This design was run with modified .lib files in place of the original ASAP7 PDK's. Gate delays, capacitances and power were changed (see the excerpt below), so these are not the results of the original ASAP7. The PDK's .lef, .gds and wire RC files are unchanged.

`config.mk`:
```
export PLATFORM = asap7
export DESIGN_NAME = bin_to_bcd_seq
export DESIGN_NICKNAME = d
export VERILOG_FILES = /design/src/rtl/bin_to_bcd_seq.sv
export SDC_FILE = /design/constraint.sdc
export NUM_CORES = 1
export LEC_CHECK = 0
export ABC_CLOCK_PERIOD_IN_PS = 150
export BC_NLDM_LIB_FILES = /design/modified/asap7sc7p5t_AO_RVT_FF_nldm_211120.lib /design/modified/asap7sc7p5t_INVBUF_RVT_FF_nldm_220122.lib /design/modified/asap7sc7p5t_OA_RVT_FF_nldm_211120.lib /design/modified/asap7sc7p5t_SIMPLE_RVT_FF_nldm_211120.lib /design/modified/asap7sc7p5t_SEQ_RVT_FF_nldm_220123.lib
export BUFFER_PORTS_ARGS = -buffer_cell BUFx2_ASAP7_75t_R
export CAP_MARGIN = 30
export CORE_UTILIZATION = 59
export CORNER = BC
export DETAILED_ROUTE_END_ITERATION = 12
export PLACE_DENSITY = 0.94
export SYNTH_ARGS = -nofsm -noshare
export SYNTH_HDL_FRONTEND = slang
export SYNTH_SLANG_ARGS = --single-unit
```
`constraint.sdc`:
```
# times in ps, capacitances in fF
create_clock -name clk -period 150 [get_ports clk]
set_input_delay 7.5 -clock clk [delete_from_list [all_inputs] [get_ports clk]]
set_output_delay 7.5 -clock clk [all_outputs]
set_load 1 [all_outputs]
```
`src/rtl/bin_to_bcd_seq.sv`:
```
// bin_to_bcd_seq: sequential binary-to-BCD converter (double-dabble, one
// input bit per clock) with start/done handshake and out-of-range flag.
//
// Parameters
//   BIN_W   width of the unsigned binary operand (>= 1)
//   DIGITS  number of packed BCD output digits (>= 1)
// Ports
//   clk       rising-edge clock
//   rst       asynchronous active-high reset
//   start     conversion request, sampled only while ready
//   bin       binary operand, captured on the accepting edge
//   ready     idle, a start will be accepted
//   busy      conversion in progress (~ready)
//   done      one-cycle pulse, bcd/overflow just updated
//   bcd       packed result, digit k in [4k+3:4k]
//   overflow  last completed operand was >= 10^DIGITS
module bin_to_bcd_seq #(
  parameter int BIN_W  = 10,
  parameter int DIGITS = 4
) (
  input  logic                  clk,
  input  logic                  rst,
  input  logic                  start,
  input  logic [BIN_W-1:0]      bin,
  output logic                  ready,
  output logic                  busy,
  output logic                  done,
  output logic [4*DIGITS-1:0]   bcd,
  output logic                  overflow
);

  localparam int CW = $clog2(BIN_W + 1);
  localparam int SW = 4 * DIGITS;

  typedef enum logic {IDLE, SHIFT} state_t;

  state_t          state_q, state_d;
  logic [CW-1:0]   cnt_q, cnt_d;
  logic [BIN_W-1:0] bin_q, bin_d;
  logic [SW-1:0]   scr_q, scr_d;
  logic            ovf_sc_q, ovf_sc_d;
  logic [SW-1:0]   bcd_q, bcd_d;
  logic            ovf_q, ovf_d;
  logic            done_q, done_d;

  // One double-dabble iteration on the current scratch.
  logic [SW-1:0]   adj;
  logic [SW-1:0]   scr_sh;
  logic            top_out;

  always_comb begin
    adj = '0;
    for (int k = 0; k < DIGITS; k++) begin
      // Digits are independent: max 9+3 = 12 still fits in 4 bits.
      adj[4*k +: 4] = (scr_q[4*k +: 4] >= 4'd5) ? scr_q[4*k +: 4] + 4'd3
                                                 : scr_q[4*k +: 4];
    end
    top_out = adj[SW-1];
    scr_sh  = {adj[SW-2:0], bin_q[BIN_W-1]};
  end

  always_comb begin
    state_d  = state_q;
    cnt_d    = cnt_q;
    bin_d    = bin_q;
    scr_d    = scr_q;
    ovf_sc_d = ovf_sc_q;
    bcd_d    = bcd_q;
    ovf_d    = ovf_q;
    done_d   = 1'b0;
    unique case (state_q)
      IDLE: begin
        if (start) begin
          bin_d    = bin;
          scr_d    = '0;
          ovf_sc_d = 1'b0;
          cnt_d    = CW'(BIN_W);
          state_d  = SHIFT;
        end
      end
      SHIFT: begin
        scr_d    = scr_sh;
        bin_d    = bin_q << 1;
        // A bit leaving the top digit means the value reached 10^DIGITS;
        // the lower digits keep tracking the value modulo 10^DIGITS.
        ovf_sc_d = ovf_sc_q | top_out;
        cnt_d    = cnt_q - 1'b1;
        if (cnt_q == CW'(1)) begin
          bcd_d   = scr_sh;
          ovf_d   = ovf_sc_q | top_out;
          done_d  = 1'b1;
          state_d = IDLE;
        end
      end
      default: state_d = IDLE;
    endcase
  end

  always_ff @(posedge clk or posedge rst) begin
    if (rst) begin
      state_q  <= IDLE;
      cnt_q    <= '0;
      bin_q    <= '0;
      scr_q    <= '0;
      ovf_sc_q <= 1'b0;
      bcd_q    <= '0;
      ovf_q    <= 1'b0;
      done_q   <= 1'b0;
    end else begin
      state_q  <= state_d;
      cnt_q    <= cnt_d;
      bin_q    <= bin_d;
      scr_q    <= scr_d;
      ovf_sc_q <= ovf_sc_d;
      bcd_q    <= bcd_d;
      ovf_q    <= ovf_d;
      done_q   <= done_d;
    end
  end

  assign ready    = (state_q == IDLE);
  assign busy     = ~ready;
  assign done     = done_q;
  assign bcd      = bcd_q;
  assign overflow = ovf_q;

endmodule

```
`asap7_excerpts/config.mk`:
```
# Excerpt of asap7/config.mk
# A value set with ?= is a default, which the design's own settings replace.
export DONT_USE_CELLS          = *x1p*_ASAP7* *xp*_ASAP7*
export DONT_USE_CELLS          += SDF* ICG*
export MIN_ROUTING_LAYER       ?= M2
export MIN_CLK_ROUTING_LAYER   ?= M4
export MAX_ROUTING_LAYER       ?= M7
```
`asap7_excerpts/tech.lef`:
```
# Excerpt of asap7/lef/asap7_tech_1x_201209.lef
LAYER M1
  TYPE ROUTING ;
  DIRECTION VERTICAL ;
  PITCH 0.036 ;
  WIDTH 0.018 ;
END M1
LAYER M2
  TYPE ROUTING ;
  DIRECTION HORIZONTAL ;
  WIDTH 0.018 ;
  PITCH 0.045 0.036 ;
END M2
LAYER M3
  TYPE ROUTING ;
  DIRECTION VERTICAL ;
  PITCH 0.036 ;
  WIDTH 0.018 ;
END M3
LAYER M4
  TYPE ROUTING ;
  DIRECTION HORIZONTAL ;
  PITCH 0.048 ;
  WIDTH 0.024 ;
END M4
LAYER M5
  TYPE ROUTING ;
  DIRECTION VERTICAL ;
  PITCH 0.048 ;
  WIDTH 0.024 ;
END M5
LAYER M6
  TYPE ROUTING ;
  DIRECTION HORIZONTAL ;
  PITCH 0.064 ;
  WIDTH 0.032 ;
END M6
LAYER M7
  TYPE ROUTING ;
  DIRECTION VERTICAL ;
  PITCH 0.064 ;
  WIDTH 0.032 ;
  TYPE ROUTING ;
  DIRECTION VERTICAL ;
END M7
# Excerpt of asap7/lef/asap7sc7p5t_28_R_1x_220121a.lef
SITE asap7sc7p5t
  CLASS CORE ;
  SIZE 0.054 BY 0.270 ;
END asap7sc7p5t
```
`asap7_excerpts/setRC.tcl`:
```
# Excerpt of asap7/setRC.tcl
# kohm/um and fF/um, for estimates until the routed wires are extracted.
set_layer_rc -layer M2 -resistance 4.62311E-02 -capacitance 1.84542E-01
set_layer_rc -layer M3 -resistance 3.63251E-02 -capacitance 1.53955E-01
set_layer_rc -layer M4 -resistance 2.03083E-02 -capacitance 1.89434E-01
set_layer_rc -layer M5 -resistance 1.93005E-02 -capacitance 1.71593E-01
set_layer_rc -layer M6 -resistance 1.18619E-02 -capacitance 1.76146E-01
set_layer_rc -layer M7 -resistance 1.25311E-02 -capacitance 1.47030E-01
set_wire_rc -signal -resistance 3.23151E-02 -capacitance 1.73323E-01
set_wire_rc -clock -resistance 5.13971E-02 -capacitance 1.44549E-01
```
`asap7_excerpts/modified/cells.lib`:
```
/* Modified .lib (not the original ASAP7 values) */
/* Excerpt of the modified library that the flow read. It holds, for a selection of cell families,
   the type with the most total area after synthesis of the first run. Some cells of the worst setup
   path after layout of the first run are included. Delay tables are given for some arcs of that
   path, cut to the rows and columns near its slews and loads. Of an arc's conditions, only those
   that set its delay on the path are kept. The other tables are samples, cut to their first index
   points. Units and nominal conditions, the same in each file, are given once. Other cells,
   attributes and tables are omitted. */
/* /design/modified/asap7sc7p5t_AO_RVT_FF_nldm_211120.lib (modified) */
library (asap7sc7p5t_AO_RVT_FF_nldm_211120) {
  delay_model : table_lookup;
  capacitive_load_unit (1,ff);
  leakage_power_unit : "1pW";
  time_unit : "1ps";
  voltage_unit : "1V";
  nom_voltage : 0.77;
  lu_table_template (delay_template_7x7_x1) {
    variable_1 : input_net_transition;
    variable_2 : total_output_net_capacitance;
  }
  power_lut_template (power_template_7x7_x1) {
    variable_1 : input_transition_time;
    variable_2 : total_output_net_capacitance;
  }
  cell (AOI21x1_ASAP7_75t_R) {
    area : 0.11664;
    leakage_power () {
      value : 85.6402;
    }
    pin (Y) {
      direction : output;
      function : "(!A1 * !B) + (!A2 * !B)";
      max_capacitance : 23.04;
      timing () {
        related_pin : "A1";
        timing_sense : negative_unate;
        timing_type : combinational;
        cell_rise (delay_template_7x7_x1) {
          index_1 ("5, 10, 20");
          index_2 ("0.36, 0.72, 1.44");
          values ( \
            "4.95356, 5.81363, 7.45236", \
            "5.73393, 6.69007, 8.35719", \
            "6.80161, 7.90255, 9.86812" \
          );
        }
      }
      internal_power () {
        related_pin : "B";
        when : "(!A1 * !A2)";
        rise_power (power_template_7x7_x1) {
          index_1 ("5, 10, 20");
          index_2 ("0.36, 0.72, 1.44");
          values ( \
            "0.266336, 0.270257, 0.274333", \
            "0.261854, 0.264029, 0.267867", \
            "0.265335, 0.266113, 0.267509" \
          );
        }
      }
    }
    pin (A1) {
      direction : input;
      capacitance : 1.10341;
    }
    pin (A2) {
      direction : input;
      capacitance : 0.969895;
    }
    pin (B) {
      direction : input;
      capacitance : 1.10504;
    }
  }
}
/* /design/modified/asap7sc7p5t_INVBUF_RVT_FF_nldm_220122.lib (modified) */
library (asap7sc7p5t_INVBUF_RVT_FF_nldm_211120) {
  lu_table_template (delay_template_7x7_x1) {
    variable_1 : input_net_transition;
    variable_2 : total_output_net_capacitance;
  }
  cell (BUFx2_ASAP7_75t_R) {
    area : 0.0729;
    leakage_power () {
      value : 64.3642;
    }
    pin (Y) {
      direction : output;
      function : "A";
      max_capacitance : 92.16;
    }
    pin (A) {
      direction : input;
      capacitance : 0.565501;
    }
  }
  cell (BUFx3_ASAP7_75t_R) {
    area : 0.08748;
    pin (Y) {
      direction : output;
      function : "A";
      max_capacitance : 92.16;
      timing () {
        related_pin : "A";
        timing_sense : positive_unate;
        timing_type : combinational;
        cell_fall (delay_template_7x7_x1) {
          index_1 ("10, 20");
          index_2 ("5.76, 11.52, 23.04, 46.08");
          values ( \
            "11.9529, 15.1206, 21.1199, 32.9372", \
            "13.9894, 17.1655, 23.1601, 34.9648" \
          );
        }
      }
    }
    pin (A) {
      direction : input;
      capacitance : 0.679643;
    }
  }
  cell (INVx1_ASAP7_75t_R) {
    area : 0.04374;
    leakage_power () {
      value : 30.0069;
    }
    pin (Y) {
      direction : output;
      function : "!A";
      max_capacitance : 46.08;
      timing () {
        related_pin : "A";
        timing_sense : negative_unate;
        timing_type : combinational;
        cell_rise (delay_template_7x7_x1) {
          index_1 ("5, 10");
          index_2 ("0.72, 1.44");
          values ( \
            "3.34624, 4.6186", \
            "4.2985, 5.70207" \
          );
        }
      }
    }
    pin (A) {
      direction : input;
      capacitance : 0.656367;
    }
  }
}
/* /design/modified/asap7sc7p5t_OA_RVT_FF_nldm_211120.lib (modified) */
library (asap7sc7p5t_OA_RVT_FF_nldm_211120) {
  lu_table_template (delay_template_7x7_x1) {
    variable_1 : input_net_transition;
    variable_2 : total_output_net_capacitance;
  }
  cell (OA211x2_ASAP7_75t_R) {
    area : 0.11664;
    leakage_power () {
      value : 65.922;
    }
    pin (Y) {
      direction : output;
      function : "(A1 * B * C) + (A2 * B * C)";
      max_capacitance : 92.16;
    }
    pin (A1) {
      direction : input;
      capacitance : 0.638576;
    }
    pin (A2) {
      direction : input;
      capacitance : 0.673094;
    }
    pin (B) {
      direction : input;
      capacitance : 0.51568;
    }
    pin (C) {
      direction : input;
      capacitance : 0.527768;
    }
  }
  cell (OA21x2_ASAP7_75t_R) {
    area : 0.10206;
    pin (Y) {
      direction : output;
      function : "(A1 * B) + (A2 * B)";
      max_capacitance : 92.16;
      timing () {
        related_pin : "B";
        timing_sense : positive_unate;
        timing_type : combinational;
        when : "(A1 * !A2)";
        cell_rise (delay_template_7x7_x1) {
          index_1 ("10, 20");
          index_2 ("1.44, 2.88");
          values ( \
            "9.94045, 11.419", \
            "10.9803, 12.4568" \
          );
        }
      }
    }
    pin (A1) {
      direction : input;
      capacitance : 0.729661;
    }
    pin (A2) {
      direction : input;
      capacitance : 0.765218;
    }
    pin (B) {
      direction : input;
      capacitance : 0.750859;
    }
  }
}
/* /design/modified/asap7sc7p5t_SIMPLE_RVT_FF_nldm_211120.lib (modified) */
library (asap7sc7p5t_SIMPLE_RVT_FF_nldm_250407) {
  lu_table_template (delay_template_7x7) {
    variable_1 : input_net_transition;
    variable_2 : total_output_net_capacitance;
  }
  power_lut_template (power_template_7x7) {
    variable_1 : input_transition_time;
    variable_2 : total_output_net_capacitance;
  }
  cell (AND2x2_ASAP7_75t_R) {
    area : 0.08748;
    cell_leakage_power : 63.0588;
    leakage_power () {
      value : 63.0588;
    }
    pin (Y) {
      direction : output;
      function : "(A * B)";
      max_capacitance : 92.16;
      timing () {
        related_pin : "A";
        timing_sense : positive_unate;
        timing_type : combinational;
        cell_rise (delay_template_7x7) {
          index_1 ("5, 10, 20");
          index_2 ("1.44, 2.88, 5.76");
          values ( \
            "8.64928, 10.1303, 12.6851", \
            "9.2266, 10.7062, 13.2576", \
            "10.2569, 11.7444, 14.3033" \
          );
        }
      }
    }
    pin (A) {
      direction : input;
      capacitance : 0.497664;
    }
    pin (B) {
      direction : input;
      capacitance : 0.50777;
    }
  }
  cell (NAND2x1_ASAP7_75t_R) {
    area : 0.08748;
    cell_leakage_power : 43.0835;
    leakage_power () {
      value : 43.0835;
    }
    pin (Y) {
      direction : output;
      function : "(!A) + (!B)";
      max_capacitance : 46.08;
      timing () {
        related_pin : "A";
        timing_sense : negative_unate;
        timing_type : combinational;
        cell_fall (delay_template_7x7) {
          index_1 ("20, 40");
          index_2 ("0.72, 1.44");
          values ( \
            "7.17346, 8.97911", \
            "8.40756, 10.7078" \
          );
        }
      }
      timing () {
        related_pin : "B";
        timing_sense : negative_unate;
        timing_type : combinational;
        cell_rise (delay_template_7x7) {
          index_1 ("5, 10, 20, 40");
          index_2 ("0.72, 1.44");
          values ( \
            "5.85583, 7.81336", \
            "7.33564, 9.32141", \
            "9.44343, 12.0696", \
            "12.5299, 15.9706" \
          );
        }
      }
      internal_power () {
        related_pin : "B";
        rise_power (power_template_7x7) {
          index_1 ("5, 10");
          index_2 ("0.72, 1.44");
          values ( \
            "0.147625, 0.161402", \
            "0.134643, 0.146596" \
          );
        }
      }
    }
    pin (A) {
      direction : input;
      capacitance : 1.26241;
    }
    pin (B) {
      direction : input;
      capacitance : 1.26424;
    }
  }
  cell (OR3x1_ASAP7_75t_R) {
    area : 0.08748;
    cell_leakage_power : 82.9996;
    leakage_power () {
      value : 82.9996;
    }
    pin (Y) {
      direction : output;
      function : "(A) + (B) + (C)";
      max_capacitance : 46.08;
    }
    pin (A) {
      direction : input;
      capacitance : 0.529493;
    }
    pin (B) {
      direction : input;
      capacitance : 0.496681;
    }
    pin (C) {
      direction : input;
      capacitance : 0.523477;
    }
  }
  cell (OR4x2_ASAP7_75t_R) {
    area : 0.11664;
    pin (Y) {
      direction : output;
      function : "(A) + (B) + (C) + (D)";
      max_capacitance : 92.16;
      timing () {
        related_pin : "D";
        timing_sense : positive_unate;
        timing_type : combinational;
        cell_fall (delay_template_7x7) {
          index_1 ("5, 10");
          index_2 ("1.44, 2.88");
          values ( \
            "29.3919, 32.4412", \
            "30.1427, 33.191" \
          );
        }
      }
    }
    pin (A) {
      direction : input;
      capacitance : 0.532132;
    }
    pin (B) {
      direction : input;
      capacitance : 0.497316;
    }
    pin (C) {
      direction : input;
      capacitance : 0.495463;
    }
    pin (D) {
      direction : input;
      capacitance : 0.510069;
    }
  }
  cell (TIEHIx1_ASAP7_75t_R) {
    area : 0.04374;
    cell_leakage_power : 0.639986;
    leakage_power () {
      value : 0.639986;
    }
    pin (H) {
      direction : output;
      function : "1";
    }
  }
  cell (XNOR2x2_ASAP7_75t_R) {
    area : 0.16038;
    cell_leakage_power : 86.4444;
    leakage_power () {
      value : 86.4444;
    }
    pin (Y) {
      direction : output;
      function : "(A * B) + (!A * !B)";
      max_capacitance : 92.16;
      timing () {
        related_pin : "A";
        timing_sense : non_unate;
        timing_type : combinational;
        cell_rise (delay_template_7x7) {
          index_1 ("5, 10");
          index_2 ("1.44, 2.88");
          values ( \
            "13.8927, 15.4118", \
            "14.6668, 16.1895" \
          );
        }
      }
    }
    pin (A) {
      direction : input;
      capacitance : 0.941549;
    }
    pin (B) {
      direction : input;
      capacitance : 0.882476;
    }
  }
}
/* /design/modified/asap7sc7p5t_SEQ_RVT_FF_nldm_220123.lib (modified) */
library (asap7sc7p5t_SEQ_RVT_FF_nldm_220123) {
  lu_table_template (delay_template_7x7) {
    variable_1 : input_net_transition;
    variable_2 : total_output_net_capacitance;
  }
  power_lut_template (passive_power_template_7x1) {
    variable_1 : input_transition_time;
  }
  cell (DFFASRHQNx1_ASAP7_75t_R) {
    area : 0.37908;
    leakage_power () {
      value : 181.137;
    }
    pin (QN) {
      direction : output;
      function : "IQN";
      max_capacitance : 46.08;
      timing () {
        related_pin : "CLK";
        timing_sense : non_unate;
        timing_type : rising_edge;
        cell_rise (delay_template_7x7) {
          index_1 ("10, 20, 40");
          index_2 ("2.88, 5.76");
          values ( \
            "36.8317, 44.2822", \
            "38.9166, 46.3695", \
            "41.9414, 49.3937" \
          );
        }
      }
    }
    pin (CLK) {
      direction : input;
      capacitance : 0.533341;
      internal_power () {
        when : "(!D * !RESETN * !SETN * !QN)";
        rise_power (passive_power_template_7x1) {
          index_1 ("5, 10, 20");
          values ( \
            "0.29436, 0.290101, 0.285975" \
          );
        }
      }
    }
    pin (D) {
      direction : input;
      capacitance : 0.660835;
    }
    pin (RESETN) {
      direction : input;
      capacitance : 0.851084;
    }
    pin (SETN) {
      direction : input;
      capacitance : 1.23433;
    }
    ff (IQN,IQNN) {
      clear : "!SETN";
      clocked_on : "CLK";
      next_state : "!D";
      preset : "!RESETN";
    }
  }
}
```
(results with the modified .lib)
# Yosys cells after proc, flatten, opt, wreduce, memory -nomap -nowiden

Index checks and enable logic that the tools add are counted.

$add $sub $neg: 5
$lt $le $gt $ge: 4
Equality and inequality tests: 2
Muxes and demuxes: 17
Bitwise logic cells: 2
Reductions and logical operators: 1

Operators with widths:

| operator            | number |
|---|---|
| $pmux 16 s2         | 1 |
| $mux 4              | 5 |
| $pmux 10 s2         | 1 |
| $add 4x2->4 const B | 4 |
| $ge 4x3->1 const B  | 4 |
| $mux 16             | 1 |
| $mux 10             | 1 |
| $pmux 4 s2          | 1 |
| $mux 1              | 5 |
| $eq 4x1->1 const B  | 1 |
| $pmux 1 s2          | 2 |
| $sub 4x1->4 const B | 1 |
| $ne 2x2->1 const B  | 1 |
| $reduce_and 2->1    | 1 |
| $not 1->1           | 1 |
| $or 1x1->1          | 1 |

Bits in registers: 50
Bits of input ports: 13
Output and inout port bits: 20
Logic and storage cells: 39

# Logic depth before layout (Yosys ltp)

Gate-level depths: netlist of the first run.

Depth in word-level cells: 4
Depth in mapped cells: 6

# Worst setup path before layout of the first run

No wires, ideal clock.

Kind: flip-flop to flip-flop
From: reg cnt_q[1]
To: reg bcd_q[0] (netlist: bcd[0])
Setup time: 11.1 ps
Arrival: 116.9 ps
Path slack: 22.0 ps
Stages on the path, launching flop included: 7
Period minus slack after synthesis: 128.0 ps
Path through: DFFASRHQNx1 > NAND2x1 > OR4x2 > INVx3 > BUFx12f > BUFx12f > OA21x2

Cells in the longest elaborated chain, start to end: 2

RTL lines:

| item                              | RTL line | text |
|---|---|---|
| from (decl)                       | 38       | `logic [CW-1:0] cnt_q, cnt_d;` |
| from (signal assigned)            | 111      | `cnt_q <= cnt_d;` |
| $eq 4x1->1                        | 88       | `if (cnt_q == CW'(1)) begin` |
| $reduce_and 2->1 (no source line) | n/a      |  |
| to (signal assigned)              | 106      | `bcd_q <= '0;` |
| to (signal assigned)              | 115      | `bcd_q <= bcd_d;` |
| to (decl)                         | 42       | `logic [SW-1:0] bcd_q, bcd_d;` |

Every way passes these cells.
A chain may end at the register's enable or synchronous reset.

# Worst setup path in the final report of the first run

From: reg cnt_q[1]
To: reg bcd_q[15] (netlist: bcd[15])

The elaborated chain is that of the path after synthesis.

# The excerpt's cells in the synthesized netlist of the first run

Instances and area:

| cell             | number | area (sq um) |
|---|---|---|
| DFFASRHQNx1      | 50     | 18.954 |
| NAND2x1          | 33     | 2.887 |
| AOI21x1          | 17     | 1.983 |
| OA211x2          | 16     | 1.866 |
| OA21x2           | 16     | 1.633 |
| INVx1            | 33     | 1.443 |
| OR3x1            | 11     | 0.962 |
| XNOR2x2          | 6      | 0.962 |
| BUFx2            | 11     | 0.802 |
| AND2x2           | 7      | 0.612 |
| BUFx3            | 3      | 0.262 |
| OR4x2            | 1      | 0.117 |
| TIEHIx1          | 1      | 0.044 |
| other types (11) | 48     | 5.468 |
| total            | 253    | 37.995 |

# Cell delays on the worst setup path of the routed design of the first run

Extracted parasitics: loads include the wires, and delays are computed at the effective capacitance, not at the whole load.

Kind: flip-flop to flip-flop
Clock arrival at the launching flip-flop: 26.9 ps

Arcs:

| cell        | arc       | edge in and out | wire delay to the input (ps) | slew at the input (ps) | fanout | load capacitance (fF) | arc delay (ps) |
|---|---|---|---|---|---|---|---|
| DFFASRHQNx1 | CLK -> QN | rise -> rise    | 0.0                          | 23.2                   | 5      | 4.81                  | 44.2 |
| NAND2x1     | A -> Y    | rise -> fall    | 0.3                          | 30.8                   | 1      | 0.58                  | 7.4 |
| OR4x2       | D -> Y    | fall -> fall    | 0.0                          | 8.7                    | 2      | 2.68                  | 32.5 |
| BUFx3       | A -> Y    | fall -> fall    | 0.2                          | 14.4                   | 14     | 14.44                 | 16.6 |
| NAND2x1     | B -> Y    | fall -> rise    | 1.4                          | 19.9                   | 1      | 1.16                  | 11.0 |
| OA21x2      | B -> Y    | rise -> rise    | 0.2                          | 13.6                   | 1      | 0.77                  | 9.6 |

Arrival: 150.4 ps
Required time: 166.9 ps
Path slack: 16.5 ps

(results with the modified .lib)
==> results_dict.tcl, run 1 <==
set metrics [dict create \
    ys.flop_type "DFFASRHQNx1" \
    grt_pass1_vias 2386 \
    grt_max_degree 51 \
    clock_latency_ps 29 \
    worst_hold_path_type "in -> async" \
    htreeDepth 2 \
    row_count 29 \
    area_growth_pct 19.2 \
    cts_resized 0 \
    arrival_ps 150 \
    r2r-end "bcd[15]$_DFFE_PP0P_" \
    coreArea_sq_um 62.6 \
    cts_num_sinks 50 \
    async_flop_share_pct 100 \
    hold_slack_ps -3.98 \
    r2r_slack_ps 16 \
    clkPwrFrac_pct 11.3 \
    drt_first_pass_iters 2 \
    postRouteAntennaNets 0 \
    ys_ff_latch 50 \
    finalNonFillerCells 405 \
    tightest_slew_ps 113 \
    syn_area_sq_um 38.0 \
    place_ws_ps 21.9 \
    seqPwrFrac_pct 39.9 \
    crit-reg2reg-launch "cnt_q[1]$_DFFE_PP0P_" \
    fin_tns_setup_ps 0 \
    numCtsBuffers 5 \
    path_clk_slew_ps 26 \
    place_inst 385 \
    hpwl_microns 446 \
    cp-start-kind "flop" \
    power_w 0.00257 \
    wirelength_microns 632 \
    nets 359 \
    antenna-diode-count 0 \
    power.density_nw_per_um2 56700 \
    initial_core_util_pct 60.7 \
    fp.dieW_microns 10.0 \
    die_y_microns 10.0 \
    maxCapViolCount 0 \
    post-route-util_pct 72.4 \
    max_slew_margin_pct 64.5 \
    setup_violations 0 \
    synth_top_area_share_pct 49.9 \
    synth_cells 253 \
    switching_share_pct 44.2 \
    yosysSeqAreaShare_pct 49.9 \
    synth_cell_type_count 24 \
    port_buffers 32 \
    clock-skew-final_ps 4.51 \
    synth_common_cells "50 x DFFASRHQNx1, 33 x INVx1, 33 x NAND2x1" \
    viasPerCell 6.35 \
    period_share_pct 89.0 \
    rsz0062_at_grt "no" \
    worstPathMaxFanout 14 \
    maxSlewViolCount 0 \
    clk_path_buf_depth 2 \
    cts_tree "built" \
    grt_pass1_wl_microns 1060 \
    worst-r2r-cell-count 5 \
    die_area_sq_um 100 \
    status "finished, violations left" \
    fmax_mhz 7490 \
    gr-total-overflow 0 \
    gp_congestion 0.568 \
    endpoint_kind "flop" \
    cts_hold_buf 12 \
    cts_setup_buffers 0 \
    synth_top_area_cell "DFFASRHQNx1" \
    avgSynthCellArea_sq_um 0.150 \
    grt_usage_pct 8.16 \
    peakVddDrop_uv 11900 \
    cts_root_buf "BUFx2" \
    synthTopCellsByArea "DFFASRHQNx1 50%, NAND2x1 7.6%, AOI21x1 5.2%, OA211x2 4.9%, OA21x2 4.3%" \
    ios 33 \
    dr.first_iter.drc_count 67 \
    p_comb_share_pct 48.8 \
    finalHoldViolations 6 \
    setup_slack_ps 16.5 \
    p_leak_nw 16.9 \
    cp_data_required_time_ps 167 \
    critical_path_class "reg -> reg" \
    final.min_clock_period_ps 134 \
    failed_checks "hold timing" \
    drc 0 \
    p_int_w 0.00143 \
    final_layout_size_suffix_gt1_share_pct 32.0 \
    yosys_warnings 1 \
    post_drt_wl_per_cell_microns 1.56 \
    p_sw_w 0.00113 \
    dr_total_vias 2573 \
    synth.most_common_cell "DFFASRHQNx1" \
]
==> flip-flops by register name, indices dropped and copies added, names as in the netlist <==
register,cells
scr_q,16
overflow,1
ovf_sc_q,1
bcd,16
bin_q,10
done,1
cnt_q,4
state_q,1
==> power by group through the flow <==
stage / clock network, W / registers, W / logic [W]
2_1_floorplan: 0 / 0.000973 / 0.00111
3_3_place_gp: 0 / 0.00103 / 0.00122
3_5_place_dp: 0 / 0.00103 / 0.00125
4_1_cts: 0.000290 / 0.00102 / 0.00126
5_1_grt: 0.000302 / 0.00104 / 0.00132
6_report: 0.000290 / 0.00102 / 0.00125
==> cell type report <==
cell class / count / area, sq um
Sequential cell: 50 / 19.0
Fill cell: 337 / 17.3
Multi-Input combinational cell: 151 / 15.8
Timing Repair Buffer: 53 / 4.05
Tie cell: 50 / 2.19
Tap cell: 58 / 1.69
Inverter: 35 / 1.57
Clock buffer: 7 / 0.919
Clock inverter: 1 / 0.0729
==> per-stage QoR <==
| stage | hold WS (ps) | area [sq um] |
|---|---|---|
| after floorplan | 11.6 | 40.1 |
| after global placement | 19.4 | 43.4 |
| after detailed placement | 19.5 | 43.4 |
| after CTS | 1.49 | 45.3 |
| after global routing | 0.928 | 45.3 |
| final | -3.98 | 45.3 |
==> worst max-delay path by stage <==
stage / cells past startpoint / endpoint / slack, ps / from
CTS: 5 / bcd[14]$_DFFE_PP0P_ / 17 / cnt_q[1]$_DFFE_PP0P_
detailed placement: 5 / bcd[14]$_DFFE_PP0P_ / 22 / cnt_q[1]$_DFFE_PP0P_
global route: 5 / bcd[15]$_DFFE_PP0P_ / 13 / cnt_q[1]$_DFFE_PP0P_
floorplan: 6 / bcd[0]$_DFFE_PP0P_ / 22 / cnt_q[1]$_DFFE_PP0P_
finish: 5 / bcd[15]$_DFFE_PP0P_ / 16 / cnt_q[1]$_DFFE_PP0P_
global placement: 5 / bcd[14]$_DFFE_PP0P_ / 23 / cnt_q[1]$_DFFE_PP0P_
==> worst max-delay path: stages, from the launching register on <==
cell,delay (ps)
DFFASRHQNx1,44
NAND2x1,7
OR4x2,32
BUFx3,17
NAND2x1,11
OA21x2,10
==> logic make-up after synthesis <==
logic type	synth area share [%]
AOI/OAI and AO/OA	24.7
xor gates and xnor gates	2.95
buffers and inverters	8.33
DFF	49.9
other	0.115
and+or+nand+nor	14.0
==> layout by cell type, fill, tap and decap left out <==
cell type and count:
AND2x2 7, AND3x1 5, AO21x1 16, AO32x1 3
AOI21x1 17, BUFx2 49, BUFx24 1, BUFx3 8
BUFx4f 1, BUFx6f 1, DFFASRHQNx1 50, INVx1 33
INVx2 1, INVx3 2, NAND2x1 33, NAND2x2 1
NAND3x1 1, OA211x2 16, OA21x2 16, OAI21x1 11
OAI22x1 6, OR3x1 11, OR4x2 1, TIEHIx1 50
XNOR2x2 6, XOR2x2 1
==> per-layer routing <==
layer  up-vias  routed length (microns)  part of all wire, %  global-route usage, %
M1         974                        -                    -                      -
M2        1411                      211                   33                   17.6
M3         166                      336                   53                   17.5
M4          22                       68                   11                   2.82
M5           0                       15                  2.4                   1.87
M6           0                        0                    0                      0
M7           -                        0                    0                      0
Note: power is estimated with default switching activity, not from simulation.
==> run 2, diff against run 1 <==
--- a/config.mk
+++ b/config.mk
@@ -12,7 +12,7 @@
 export CORE_UTILIZATION = 59
 export CORNER = BC
 export DETAILED_ROUTE_END_ITERATION = 12
-export PLACE_DENSITY = 0.94
+export PLACE_DENSITY = 0.82
 export SYNTH_ARGS = -nofsm -noshare
 export SYNTH_HDL_FRONTEND = slang
 export SYNTH_SLANG_ARGS = --single-unit
(results with the modified .lib)
==> run 2 against run 1 <==
The run still ends with hold timing unresolved. Die area unchanged. Power decreased by 4.1%. Maximum frequency decreased by 3.1%. Final area is 0.84% lower. Utilization down 0.61 points. Clock skew down 0.86 ps. Clock power decreased by 27%. Combinational power about the same. Hold slack better by 2.5 ps. Setup slack got worse by 4.2 ps. Clock-buffer cell count down 1. Critical endpoint is now busy. Largest power group unchanged. Highest routed layer unchanged.
==> results_dict.tcl, run 2 (same netlist as run 1, synthesis figures left out) <==
set metrics [dict create \
    ios 33 \
    mostFrequentLayoutCell "BUFx2" \
    maxCapViolCount 0 \
    p_leak_nw 16.5 \
    grt_usage_pct 7.39 \
    cp-start-kind "flop" \
    numCtsBuffers 5 \
    gp_congestion 0.538 \
    critical_path.startpoint "state_q$_DFF_PP0_" \
    failed_checks "hold timing" \
    cts_resized 0 \
    port_buffers 32 \
    worst_hold_path_type "in -> async" \
    dr.first_iter.drc_count 133 \
    wirelength_microns 577 \
    antenna-diode-count 0 \
    viasPerCell 6.24 \
    wl_m3_microns 292 \
    coreArea_sq_um 62.6 \
    grt_pass1_wl_microns 978 \
    p_int_w 0.00136 \
    r2r_slack_ps 19 \
    clock_latency_ps 27 \
    clock-skew-final_ps 3.65 \
    maxSlewViolCount 0 \
    crit-reg2reg-launch "cnt_q[1]$_DFFE_PP0P_" \
    fmax_mhz 7260 \
    switching_share_pct 44.7 \
    worst-r2r-cell-count 5 \
    rsz0062_at_grt "no" \
    die_y_microns 10.0 \
    wl_m2_microns 200 \
    final.min_clock_period_ps 138 \
    fin_tns_setup_ps 0 \
    initial_core_util_pct 60.7 \
    max_slew_margin_pct 67.9 \
    nFillCells 322 \
    postRouteAntennaNets 0 \
    grt_pass1_vias 2379 \
    highest_layer "M5" \
    arrival_ps 130 \
    final_layout_size_suffix_gt1_share_pct 32.0 \
    hold_slack_ps -1.44 \
    endpoint_kind "primary output" \
    cp_data_required_time_ps 143 \
    die_area_sq_um 100 \
    setup_violations 0 \
    drt_first_pass_iters 4 \
    finalHoldViolations 1 \
    critPathCapture "busy" \
    nets 360 \
    status "finished, violations left" \
    seqPwrFrac_pct 41.4 \
    worstPathMaxFanout 19 \
    drc 0 \
    p_sw_w 0.00110 \
    fp.dieW_microns 10.0 \
    clkPwrFrac_pct 8.6 \
    grt_max_degree 51 \
    p_comb_share_pct 50.0 \
    place_ws_ps 21.3 \
    path_clk_slew_ps 22 \
    dr_total_vias 2528 \
    setup_slack_ps 12.3 \
    peakVddDrop_uv 12700 \
    row_count 29 \
    cts_tree "built" \
    clk_path_buf_depth 2 \
    area_growth_pct 18.2 \
    power.density_nw_per_um2 54800 \
    hpwl_microns 402 \
    cts_root_buf "BUFx2" \
    gr-total-overflow 0 \
    cts_num_sinks 50 \
    r2r-end "bcd[15]$_DFFE_PP0P_" \
    htreeDepth 2 \
    period_share_pct 91.8 \
    most-common-layout-cells "51 x BUFx2, 50 x DFFASRHQNx1, 50 x TIEHIx1" \
    wl_m4_microns 68 \
    critical_path_class "reg -> out" \
    tightest_slew_ps 103 \
    post_drt_wl_per_cell_microns 1.42 \
]
[run 2: through the flow]
step	total power, W	util [%]	instances	instance area (sq um)	hold WS (ps)
floorplan	0.00208	-	302	40.1	11.6
global placement	0.00224	69.2	384	43.3	18.9
detailed placement	0.00226	69.2	384	43.3	19.2
CTS	0.00247	71.6	404	44.8	0.294
global route	0.00256	71.8	405	44.9	0.249
finish	0.00246	71.8	405	44.9	-1.44
[run 2: timing repair]
item                                   4_1_cts  5_1_grt
setup endpoints to repair                    0        0
hold buffers                                13        1
setup buffers                                0        0
endpoints found under the hold margin       13        3
[run 2: power groups by stage]
stage | Combinational [W] | Sequential (W) | Clock, W
after floorplan | 0.00111 | 0.000973 | 0
after global placement | 0.00121 | 0.00103 | 0
after detailed placement | 0.00123 | 0.00103 | 0
after CTS | 0.00124 | 0.00102 | 0.000213
after global routing | 0.00129 | 0.00104 | 0.000226
final | 0.00123 | 0.00102 | 0.000211
[run 2: per-layer routing]
metal,vias to the layer above,GRT usage (%)
M6,0,0
M3,149,15.5
M2,1383,15.8
M5,0,1.96
M4,21,2.86
M7,-,0
M1,975,-
[run 2: worst max-delay path, stage by stage, from the launching register on]
cell	delay [ps]
DFFASRHQNx1	37
BUFx6f	15
INVx1	18
BUFx3	18
BUFx2	11
[run 2: final cells by class]
type	instances	area, sq um	share of cell area, %
inverter	35	1.57	3.51
clock buffer	6	0.481	1.07
multi-input combinational	151	15.8	35.3
tap	58	1.69	3.77
tie	50	2.19	4.87
clock inverter	1	0.0729	0.162
sequential	50	19.0	42.2
timing repair buffer	54	4.11	9.16
[run 2: how the worst min path moves through the flow]
| stage | endpoint | slack, ps | startpoint |
|---|---|---|---|
| after floorplan | bin_q[0]$_DFFE_PP0P_ | 12 | bin[0] |
| after global placement | bin_q[0]$_DFFE_PP0P_ | 19 | bin[0] |
| after detailed placement | bin_q[0]$_DFFE_PP0P_ | 19 | bin[0] |
| after CTS | bcd[1]$_DFFE_PP0P_ | 0.3 | rst |
| after global routing | bcd[1]$_DFFE_PP0P_ | 0.2 | rst |
| final | bcd[1]$_DFFE_PP0P_ | -1 | rst |
==> run 3, diff against run 2 <==
--- a/config.mk
+++ b/config.mk
@@ -9,6 +9,7 @@
 export BC_NLDM_LIB_FILES = /design/modified/asap7sc7p5t_AO_RVT_FF_nldm_211120.lib /design/modified/asap7sc7p5t_INVBUF_RVT_FF_nldm_220122.lib /design/modified/asap7sc7p5t_OA_RVT_FF_nldm_211120.lib /design/modified/asap7sc7p5t_SIMPLE_RVT_FF_nldm_211120.lib /design/modified/asap7sc7p5t_SEQ_RVT_FF_nldm_220123.lib
 export BUFFER_PORTS_ARGS = -buffer_cell BUFx2_ASAP7_75t_R
 export CAP_MARGIN = 30
+export CORE_ASPECT_RATIO = 0.6
 export CORE_UTILIZATION = 59
 export CORNER = BC
 export DETAILED_ROUTE_END_ITERATION = 12
(results with the modified .lib)
==> run 3 against run 2 <==
The run now ends clean. Via count is 4.1% higher. Combinational power hardly changed. Die area rose by 1.1%. Utilization up 1.1 points. Cell count is 3.0% lower. Register-to-register slack about the same. Clock power decreased by 3%. Critical path depth is the same. Critical endpoint unchanged.
==> results_dict.tcl, run 3 (same netlist as run 1, synthesis figures left out) <==
set metrics [dict create \
    power.density_nw_per_um2 55800 \
    ios 33 \
    nFillCells 323 \
    wl_m3_microns 314 \
    cts_setup_buffers 0 \
    die_area_sq_um 102 \
    regArea_sq_um 19.0 \
    endpoint_kind "primary output" \
    grt_usage_pct 8.19 \
    place_ws_ps 21.5 \
    fp.dieW_microns 12.4 \
    switching_share_pct 45.2 \
    period_share_pct 87.7 \
    antenna-diode-count 0 \
    dr_total_vias 2631 \
    clock_latency_ps 27 \
    grt_pass1_wl_microns 1080 \
    drc 0 \
    max_slew_margin_pct 62.1 \
    nets 362 \
    cp_cell_sequence "BUFx6f -> INVx2 -> BUFx3 -> BUFx2" \
    grt_pass1_vias 2348 \
    finalHoldViolations 0 \
    maxCapViolCount 0 \
    multi_input_area_sq_um 15.8 \
    max_stage_delay_ps 41 \
    p_sw_w 0.00113 \
    gr-total-overflow 0 \
    die_y_microns 8.22 \
    path_clk_slew_ps 22 \
    fin_tns_setup_ps 0 \
    wl_m2_microns 244 \
    maxSlewViolCount 0 \
    cts_num_sinks 50 \
    gp_congestion 0.586 \
    clk_path_buf_depth 2 \
    cp_data_required_time_ps 143 \
    worst_hold_path_type "in -> reg" \
    fmax_mhz 7600 \
    peakVddDrop_uv 25200 \
    setup_violations 0 \
    port_buffers 32 \
    final_layout_size_suffix_gt1_share_pct 32.7 \
    cp-start-kind "flop" \
    wirelength_microns 651 \
    cp_slowest_cell "DFFASRHQNx1" \
    clkPwrFrac_pct 8.2 \
    post_drt_wl_per_cell_microns 1.66 \
    rsz0062_at_grt "no" \
    drt_first_pass_iters 5 \
    seqPwrFrac_pct 41.3 \
    critical_path_class "reg -> out" \
    final.min_clock_period_ps 132 \
    hpwl_microns 456 \
    p_int_w 0.00136 \
    initial_core_util_pct 62.0 \
    tightest_slew_ps 121 \
    dr.first_iter.drc_count 34 \
    p_comb_share_pct 50.5 \
    status "finished clean" \
    cts_root_buf "BUFx2" \
    wl_m4_microns 73 \
    viasPerCell 6.69 \
    mostFrequentLayoutCell "BUFx2" \
    postRouteAntennaNets 0 \
    worstPathMaxFanout 15 \
    coreArea_sq_um 61.3 \
    arrival_ps 124 \
    setup_slack_ps 18.4 \
    row_count 22 \
    cts_tree "built" \
    numCtsBuffers 5 \
    area_growth_pct 17.5 \
    p_leak_nw 16.7 \
    grt_max_degree 51 \
    htreeDepth 2 \
    most-common-layout-cells "54 x BUFx2, 50 x DFFASRHQNx1, 50 x TIEHIx1" \
    clock-skew-final_ps 3.07 \
    r2r_slack_ps 19 \
]
## run 3: cell types whose count changed in the layout (fill, tap and decap cells not counted), sizes merged
cell  change
BUF       +3
INV       -1
## run 3: final timing paths
check	startpoint	end	cells after the start
worst max-delay path	state_q$_DFF_PP0_	busy	4
worst min-delay path	bin[7]	bin_q[7]$_DFFE_PP0P_	5
worst max register to register	cnt_q[1]$_DFFE_PP0P_	bcd[13]$_DFFE_PP0P_	5
worst min register to register	bin_q[2]$_DFFE_PP0P_	bin_q[3]$_DFFE_PP0P_	1
max in group asynchronous	rst	scr_q[6]$_DFFE_PP0P_	5
min in group asynchronous	rst	bin_q[0]$_DFFE_PP0P_	5
## run 3: cell type report
cell class                 instances  share of cell area [%]
sequential                        50                    42.5
tap                               44                    2.87
tie                               50                    4.90
inverter                          35                    3.56
multi-input combinational        151                    35.5
clock buffer                       7                    1.14
timing repair buffer              56                    9.57
## run 3: through the flow
step / hold WS, ps / cell area (sq um) / total power, W / cells / util, %
finish: 2.61 / 44.6 / 0.00249 / 393 / 72.8
global route: 1.59 / 44.6 / 0.00258 / 393 / 72.8
CTS: 2.32 / 44.5 / 0.00249 / 392 / 72.7
detailed placement: 19.6 / 43.0 / 0.00228 / 371 / 70.2
global placement: 19.7 / 43.0 / 0.00226 / 371 / 70.2
floorplan: 11.6 / 40.1 / 0.00208 / 302 / -
## run 3: repair_timing
action,CTS,global route
endpoints found under the setup margin,0,1
hold endpoints to repair,12,3
hold buffers,14,1
resized for setup,0,1
## run 3: worst max-delay path, delay by kind of cell (launching register included)
family                 cells  cell delay [ps]
buffers and inverters      4               52
flip-flops                 1               41
## run 3: power groups by stage
stage,combinational (W),clock [W],sequential (W)
6_report,0.00126,0.000204,0.00103
5_1_grt,0.00132,0.000220,0.00104
4_1_cts,0.00126,0.000205,0.00103
3_5_place_dp,0.00125,0,0.00104
3_3_place_gp,0.00122,0,0.00103
2_1_floorplan,0.00111,0,0.000973
## run 3: routing by layer
metal | share of wire (%) | track usage (%)
M7 | 0 | 0
M6 | 0 | 0
M5 | 3.1 | 2.42
M4 | 11 | 2.81
M3 | 48 | 14.9
M2 | 37 | 20.4
